`src/rtl/udt_pkg.sv`:
```
// Shared UDT tx arbiter definitions: socket state codes and
// the FSM encoding.
package udt_pkg;

  localparam logic [31:0] UDT_CONNECT = 32'h0000_0001;
  localparam logic [31:0] UDT_CLOSE   = 32'h0000_0002;

  typedef enum logic {
    ARB_IDLE = 1'b0,
    ARB_XFER = 1'b1
  } arb_state_e;

endpackage

```
`src/rtl/udt_rr_pick.sv`:
```
// Round-robin picker: first set bit of req at or after ptr.
// Ports: req (N), ptr (PW) -> gnt (N, one-hot or zero).
module udt_rr_pick #(
  parameter int N  = 4,
  parameter int PW = $clog2(N)
) (
  input  logic [N-1:0]  req,
  input  logic [PW-1:0] ptr,
  output logic [N-1:0]  gnt
);

  logic [PW-1:0] idx;
  logic          found;

  always_comb begin
    gnt   = '0;
    idx   = '0;
    found = 1'b0;
    for (int i = 0; i < N; i++) begin
      idx = PW'((int'(ptr) + i) % N);
      if (!found && req[idx]) begin
        gnt[idx] = 1'b1;
        found    = 1'b1;
      end
    end
  end

endmodule

```
`src/rtl/udt_tx_arbiter.sv`:
```
// Packet arbiter: N_REQ UDT-enabled AXIS streams onto one tx port.
// Ports: core_clk/core_rst, s_t*_i/s_tready_o per requester,
// m_t* shared tx, udt_state_i/state_sel_i/state_valid_i enable
// updates, grant_o one-hot grant, timeout_o stall-release pulse.
// Stall release is built only with UDT_TX_ARB_TIMEOUT_EN.
module udt_tx_arbiter
  import udt_pkg::*;
#(
  parameter int          N_REQ   = 4,
  parameter int          DATA_W  = 32,
  parameter logic [31:0] CONNECT = UDT_CONNECT,
  parameter logic [31:0] CLOSE   = UDT_CLOSE,
  parameter int          TIMEOUT = 1024
) (
  input  logic                    core_clk,
  input  logic                    core_rst,
  input  logic [N_REQ-1:0]        s_tvalid_i,
  input  logic [N_REQ*DATA_W-1:0] s_tdata_i,
  input  logic [N_REQ-1:0]        s_tlast_i,
  output logic [N_REQ-1:0]        s_tready_o,
  output logic                    m_tvalid_o,
  output logic [DATA_W-1:0]       m_tdata_o,
  output logic                    m_tlast_o,
  input  logic                    m_tready_i,
  input  logic [31:0]             udt_state_i,
  input  logic [2:0]              state_sel_i,
  input  logic                    state_valid_i,
  output logic [N_REQ-1:0]        grant_o,
  output logic                    timeout_o
);

  localparam int PW = $clog2(N_REQ);

  if (N_REQ < 2 || N_REQ > 8 || TIMEOUT < 1) begin : g_bad_cfg
    $error("udt_tx_arbiter: unsupported N_REQ/TIMEOUT");
  end

  arb_state_e       state;
  logic [N_REQ-1:0] en;
  logic [N_REQ-1:0] elig;
  logic [N_REQ-1:0] pick;
  logic [PW-1:0]    rr_ptr;
  logic [PW-1:0]    gidx;
  logic [PW-1:0]    nxt_ptr;
  logic             hs;

  // Enables are registered, so a CONNECT seen together with
  // valid only makes the requester eligible next cycle.
  always_ff @(posedge core_clk or posedge core_rst) begin
    if (core_rst) begin
      en <= '0;
    end else if (state_valid_i) begin
      for (int k = 0; k < N_REQ; k++) begin
        if (state_sel_i == 3'(k)) begin
          if (udt_state_i == CONNECT)
            en[k] <= 1'b1;
          else if (udt_state_i == CLOSE)
            en[k] <= 1'b0;
        end
      end
    end
  end

  assign elig = s_tvalid_i & en;

  udt_rr_pick #(
    .N  (N_REQ),
    .PW (PW)
  ) u_pick (
    .req (elig),
    .ptr (rr_ptr),
    .gnt (pick)
  );

  // grant_o is zero in IDLE, so it alone gates the datapath.
  always_comb begin
    m_tdata_o = '0;
    gidx      = '0;
    for (int k = 0; k < N_REQ; k++) begin
      if (grant_o[k]) begin
        m_tdata_o = s_tdata_i[k*DATA_W +: DATA_W];
        gidx      = PW'(k);
      end
    end
  end

  assign m_tvalid_o = |(grant_o & s_tvalid_i);
  assign m_tlast_o  = |(grant_o & s_tlast_i);
  assign s_tready_o = grant_o & {N_REQ{m_tready_i}};
  assign hs         = m_tvalid_o & m_tready_i;
  assign nxt_ptr    = (gidx == PW'(N_REQ - 1)) ? '0
                                               : gidx + PW'(1);

`ifdef UDT_TX_ARB_TIMEOUT_EN
  localparam int CW = $clog2(TIMEOUT + 1);

  logic [CW-1:0] stall;
  logic          stall_hit;

  assign stall_hit = !hs && (stall == CW'(TIMEOUT - 1));

  always_ff @(posedge core_clk or posedge core_rst) begin
    if (core_rst) begin
      state     <= ARB_IDLE;
      grant_o   <= '0;
      rr_ptr    <= '0;
      stall     <= '0;
      timeout_o <= 1'b0;
    end else begin
      timeout_o <= 1'b0;
      unique case (state)
        ARB_IDLE: begin
          stall <= '0;
          if (|elig) begin
            grant_o <= pick;
            state   <= ARB_XFER;
          end
        end
        ARB_XFER: begin
          if (hs && m_tlast_o) begin
            state   <= ARB_IDLE;
            grant_o <= '0;
            rr_ptr  <= nxt_ptr;
            stall   <= '0;
          end else if (hs) begin
            stall <= '0;
          end else if (stall_hit) begin
            state     <= ARB_IDLE;
            grant_o   <= '0;
            rr_ptr    <= nxt_ptr;
            stall     <= '0;
            timeout_o <= 1'b1;
          end else begin
            stall <= stall + CW'(1);
          end
        end
      endcase
    end
  end
`else
  assign timeout_o = 1'b0;

  always_ff @(posedge core_clk or posedge core_rst) begin
    if (core_rst) begin
      state   <= ARB_IDLE;
      grant_o <= '0;
      rr_ptr  <= '0;
    end else begin
      unique case (state)
        ARB_IDLE: begin
          if (|elig) begin
            grant_o <= pick;
            state   <= ARB_XFER;
          end
        end
        ARB_XFER: begin
          if (hs && m_tlast_o) begin
            state   <= ARB_IDLE;
            grant_o <= '0;
            rr_ptr  <= nxt_ptr;
          end
        end
      endcase
    end
  end
`endif

endmodule

```
`config.mk`:
```
export PLATFORM = ihp-sg13g2
export DESIGN_NAME = udt_tx_arbiter
export DESIGN_NICKNAME = d
export VERILOG_FILES = /design/src/rtl/udt_pkg.sv /design/src/rtl/udt_rr_pick.sv /design/src/rtl/udt_tx_arbiter.sv
export SDC_FILE = /design/constraint.sdc
export NUM_CORES = 1
export LEC_CHECK = 0
export BUFFER_PORTS_ARGS = -buffer_cell sg13g2_buf_2
export CORE_UTILIZATION = 34
export DETAILED_ROUTE_END_ITERATION = 12
export PLACE_DENSITY = 0.86
export SYNTH_ARGS = -nofsm -noshare
export SYNTH_HDL_FRONTEND = slang
export SYNTH_SLANG_ARGS = --single-unit
```
`constraint.sdc`:
```
create_clock -name core_clk -period 1.5 [get_ports core_clk]
set_input_delay 0.3 -clock core_clk [delete_from_list [all_inputs] [get_ports core_clk]]
set_output_delay 0.3 -clock core_clk [all_outputs]
set_load 0.01 [all_outputs]
```
After elaboration in Yosys (flattened, before gate mapping)
Index checks and enable logic that the tools add are counted.
- flip-flop bits (word level): 11
- output and inout port bits: 43
- $add $sub $neg: 4
- magnitude comparators: 8
- equality and inequality tests: 8
- muxes and demuxes: 39
- bitwise logic cells: 9
- reduce and logical (&&, ||, !) cells: 22
- operators by type and width (cell ; number):
    $mux 32 ; 4
    $eq 32x1->1 const B ; 1
    $eq 32x2->1 const B ; 1
    $mux 4 ; 6
    $and 4x4->4 ; 4
    $mux 1 ; 16
    $lt 2x3->1 const B ; 4
    $or 4x4->4 ; 3
    $reduce_and 3->1 ; 4
    $reduce_or 4->1 ; 3
    $bmux 1 s2 ; 4
    $demux 1 s2 ; 4
    $ge 2x1->1 const B ; 4
    $logic_and 1x1->1 ; 8
    $pmux 4 s2 ; 1
    $eq 3x2->1 const B ; 2
    $mux 2 ; 3
    $add 2x1->2 const B ; 2
    $add 2x2->2 const B ; 2
    $reduce_and 2->1 ; 2
    $eq 3x1->1 const B ; 1
    $logic_not 1->1 ; 3
    $logic_not 3->1 ; 1
    $eq 2x2->1 const B ; 1
    other kinds (6) ; 6

Longest topological paths before layout
- depth after elaboration: 15
- mapped depth: 5

Hierarchy
Synthesis repeated with hierarchy kept, for this count alone.
- cell total of the unflattened synthesis: 213
- area total of the unflattened synthesis: 2535.7 sq um
- by module, submodules not included (module ; instances ; cells an instance ; area an instance (sq um) ; seq. area each (sq um)):
    udt_tx_arbiter ; 1 ; 192 ; 2345.2 ; 538.9
    udt_rr_pick ; 1 ; 21 ; 190.5 ; 0.0

Least setup slack after synthesis
Ideal clock, no wire load.
- path kind: flip-flop to output port
- from: reg grant_o[1]
- to: out m_tdata_o[0]
- arrival: 0.864 ns
- required time: 1.200 ns
- setup slack: 0.336 ns
- stages on the path, launching flop included: 6
- buffers on the path: 1
- path through: dfrbpq_1 -> inv_1 -> nor3_1 -> buf_1 -> a22oi_1 -> nand2_1
- longest elaborated chain between the ends: 3
- ends and longest elaborated chain (element ; line ; RTL):
    from (decl) ; udt_tx_arbiter.sv:28 ; output logic [N_REQ-1:0] grant_o,
    from (signal assigned) ; udt_tx_arbiter.sv:152 ; grant_o <= pick;
    $mux 32 (3 in series) ; udt_tx_arbiter.sv:80 ; if (grant_o[k]) begin
    to (decl) ; udt_tx_arbiter.sv:22 ; output logic [DATA_W-1:0] m_tdata_o,
Every way passes these cells.

Worst setup path after layout
- from: reg grant_o[0]
- to: out m_tdata_o[27]
- longest elaborated chain between the ends: 4
- ends and longest elaborated chain (element ; line):
    $mux 32 (4 in series) ; udt_tx_arbiter.sv:80
Every way passes these cells.

==> results.md <==
- Number of unique standard cell types used by synthesis: 22
- Via count of the first global-routing pass: 2440
- Post-route fraction of the period consumed by the critical path: 0.946
- Horizontal extent of the die: between 100 and 150 um
- Gr ovfl total: 0
- Share of cells above drive strength 1: 0.555
- Placeable core area: 7150 um^2
- Clock tree from TritonCTS: done
- Final setup violating endpoints: 0
- CTS Root Cell: sg13g2_buf_4
- Critical Setup Path Class: reg -> out
- Worst path most repeated cell: sg13g2_buf_2
- YS warnings: 1
- Worst slew pin tran: 0.440 ns
- H-tree depth: 1
- Post-synthesis instance area: between 2000 and 3000 um^2
- CTS hold repair buffers: 0
- Number of sinks driven by the clock tree: 11
- Most frequent cell after synthesis: sg13g2_a22oi_1
- IR Drop Worst-Case VDD: 2540 uV
- Critical Path Start Type: flip-flop
- Data arrival time at the worst-slack endpoint: 1.12 ns
- Max Clk Rate: about 700 MHz
- Pins over their fanout limit: 0
- Worst clock skew: between 0.002 and 0.0025 ns
- Synth Register Bits: 11
- Mapped Nets: 385
- Final #Nets: 616
- Number of buffers and inverters on the critical path: 4
- Die Area: about 15000 um^2
- Master of the slowest instance on the critical path: sg13g2_dfrbpq_2
- Leakage Power: approximately 190 nW
- Yosys stat area: 2520 um^2
- Total track usage: 0.115
- Post-synthesis average cell area: 12.0 um^2
- DRT Metal2 WL: 5970 um
- Worst slack at placement: 0.148 ns
- Global-route wire length before repair: 18600 um
- Worst min-delay path startpoint: en[1]
- Port buffer count: 216
- Critical Path Start: grant_o[0]
- DR WL/cell: between 30 and 40 um
- Critical path's largest stage delay: 0.22 ns
- Critical-path maximum fanout: 7
- First DRT Iteration DRCs: between 100 and 150
- Number of antenna violations at the first check in global routing: 0
- Clock period minus final worst setup slack: 1.42 ns
- Share of the synthesized area in the top cell type: 0.310
- Max_cap viols: 0
- Utilization after layout: 0.653
- Router iterations before antenna repair: 4
- Most used flip-flop cell after synthesis: sg13g2_dfrbpq_1
- Pin count of the biggest net entering global routing: 9
- Clock latency on the worst-skew pair: 0.17 ns
- Headroom to the max-slew limit: 0.824
- Post-synthesis to final-layout area growth: 84.8%
- Setup slack after layout: 0.0803 ns
- TritonCTS Buffers: 3
- Ordered cell list for the critical path: inv_1 > nor4_2 > buf_1 > buf_2 > a22oi_1 > nand2_1 > buf_2
- I/O pins: 218
- Final Max Slew Viols: 0
- Share of synthesized area occupied by flip-flops and latches: 0.214
- Clock slew at the register clock pins of the worst setup and hold paths: approximately 0.04 ns
- Maximum clock insertion buffer count: 2
- Critical R2R Launch: grant_o[3]
- Routed Metal3 length: 6780 um
- Power per standard cell area: 152 nW/um^2
- Commonest cells post-synth: sg13g2_a22oi_1 (72), sg13g2_nand2_1 (41), sg13g2_buf_1 (15)
- DR vias: between 2000 and 3000
- Area contributors post-synth: sg13g2_a22oi_1 (31%), sg13g2_dfrbpq_1 (21%), sg13g2_nand2_1 (12%), sg13g2_nor4_2 (5.2%), sg13g2_buf_1 (4.3%)
- Final hold viol count: 0
- Routed via count divided by cell count: 5.90
- TAP cells: 0
- Metal4 wire length: 696 um
- Inserted Diodes: 0
- Syn Inst Count: 210
- CP Data Required Time: 1.20 ns
- Cell Rows: 22
- PnR Total Power: 0.710 mW
- Effective utilization at floorplan: 0.353
- HP Class: reg -> reg
- Antenna-violating nets left: 0
- Total detailed-routing wirelength: 13400 um
- Die Span Y: 121 um
- Status: finished, final reports clean
- Half-perimeter wire length of the detailed placement result: 12100 um
- Most area-hungry cell type in the Yosys netlist: sg13g2_a22oi_1
- Critical Path End Type: primary output
- Topmost layer with routed signal wires: Metal4
- Number of remaining DRC errors: 0
- Family with the most delay on the worst path: buffers and inverters
- Global placement routability congestion: 0.600
-- worst reg2reg max path: cells and delay by family (launching register included) --
family | cells | stage delay (ns)
flip-flops | 1 | 0.24
AO/OA/AOI/OAI | 2 | 0.48
multiplexers | 1 | 0.25
buffers and inverters | 1 | 0.14
-- registers in the layout, summed over array words and instances, names as in the netlist --
register	count
grant_o	4
en	4
rr_ptr	2
state	1
-- logic make-up (layout without fill, tap and decap cells) --
logic type	Yosys count	count (layout)	synth area share
mux	6	6	0.0431
compound gates	86	86	0.369
simple gates	82	82	0.309
buf+inv	24	254	0.0626
other cells	1	1	0.00288
flops	11	11	0.214
-- repair_timing --
action	4_1_cts	5_1_grt
setup buffers	2	2
endpoints found under the setup margin	16	24
resized for setup	3	7
pin swaps	1	1
-- power by group --
| part | internal (mW) | switching [mW] |
|---|---|---|
| Sequential | 0.396 | 0.00000000137 |
| Combinational | 0.117 | 0.0560 |
| Clock | 0.0756 | 0.0653 |
| Total | 0.588 | 0.121 |
-- placed cells by master, fill, tap and decap left out, types with 5 or more instances in the layout --
| cell type | n |
|---|---|
| sg13g2_a21o_1 | 5 |
| sg13g2_a22oi_1 | 72 |
| sg13g2_nand4_1 | 6 |
| sg13g2_nor4_1 | 5 |
| sg13g2_nor4_2 | 6 |
| sg13g2_buf_2 | 227 |
| sg13g2_nand2_1 | 41 |
| sg13g2_inv_1 | 10 |
| sg13g2_mux2_1 | 6 |
| sg13g2_buf_1 | 12 |
| sg13g2_o21ai_1 | 5 |
| sg13g2_nor2_1 | 6 |
| sg13g2_dfrbpq_1 | 7 |
-- area by class of cell --
cell class | instances | area, um^2
multi-input cells | 174 | 1830
fillers | 387 | 2480
clock buffers | 3 | 43.5
clock inverters | 1 | 5.44
inverters | 9 | 49.0
tie cells | 1 | 7.26
repair buffers | 241 | 2180
flip-flops and latches | 11 | 546
-- per-stage QoR --
stage | hold slack (ns) | area (um^2) | std cells | setup TNS, ns
finish | 0.336 | 4670 | 440 | 0
global route | 0.359 | 4670 | 440 | -0.0180
CTS | 0.337 | 4640 | 438 | 0
detailed placement | 0.325 | 4570 | 432 | 0
global placement | 0.324 | 4570 | 432 | 0
floorplan | 0.310 | 2530 | 210 | 0
-- worst paths after layout --
check,depth (start not counted),slack (ns),to
max in group asynchronous,3,0.82,grant_o[2]
worst max register to register,4,0.27,rr_ptr[1]
worst min register to register,1,0.34,en[1]
worst min-delay path,1,0.34,en[1]
min in group asynchronous,2,0.38,en[3]
worst max-delay path,7,0.08,m_tdata_o[27]
-- per-layer routing --
| metal | vias up | GRT usage |
|---|---|---|
| Metal5 | - | 0 |
| Metal4 | 0 | 0.00452 |
| Metal3 | 114 | 0.193 |
| Metal2 | 1198 | 0.274 |
| Metal1 | 1285 | - |
No activity file was read; power rests on OpenSTA's default activity.
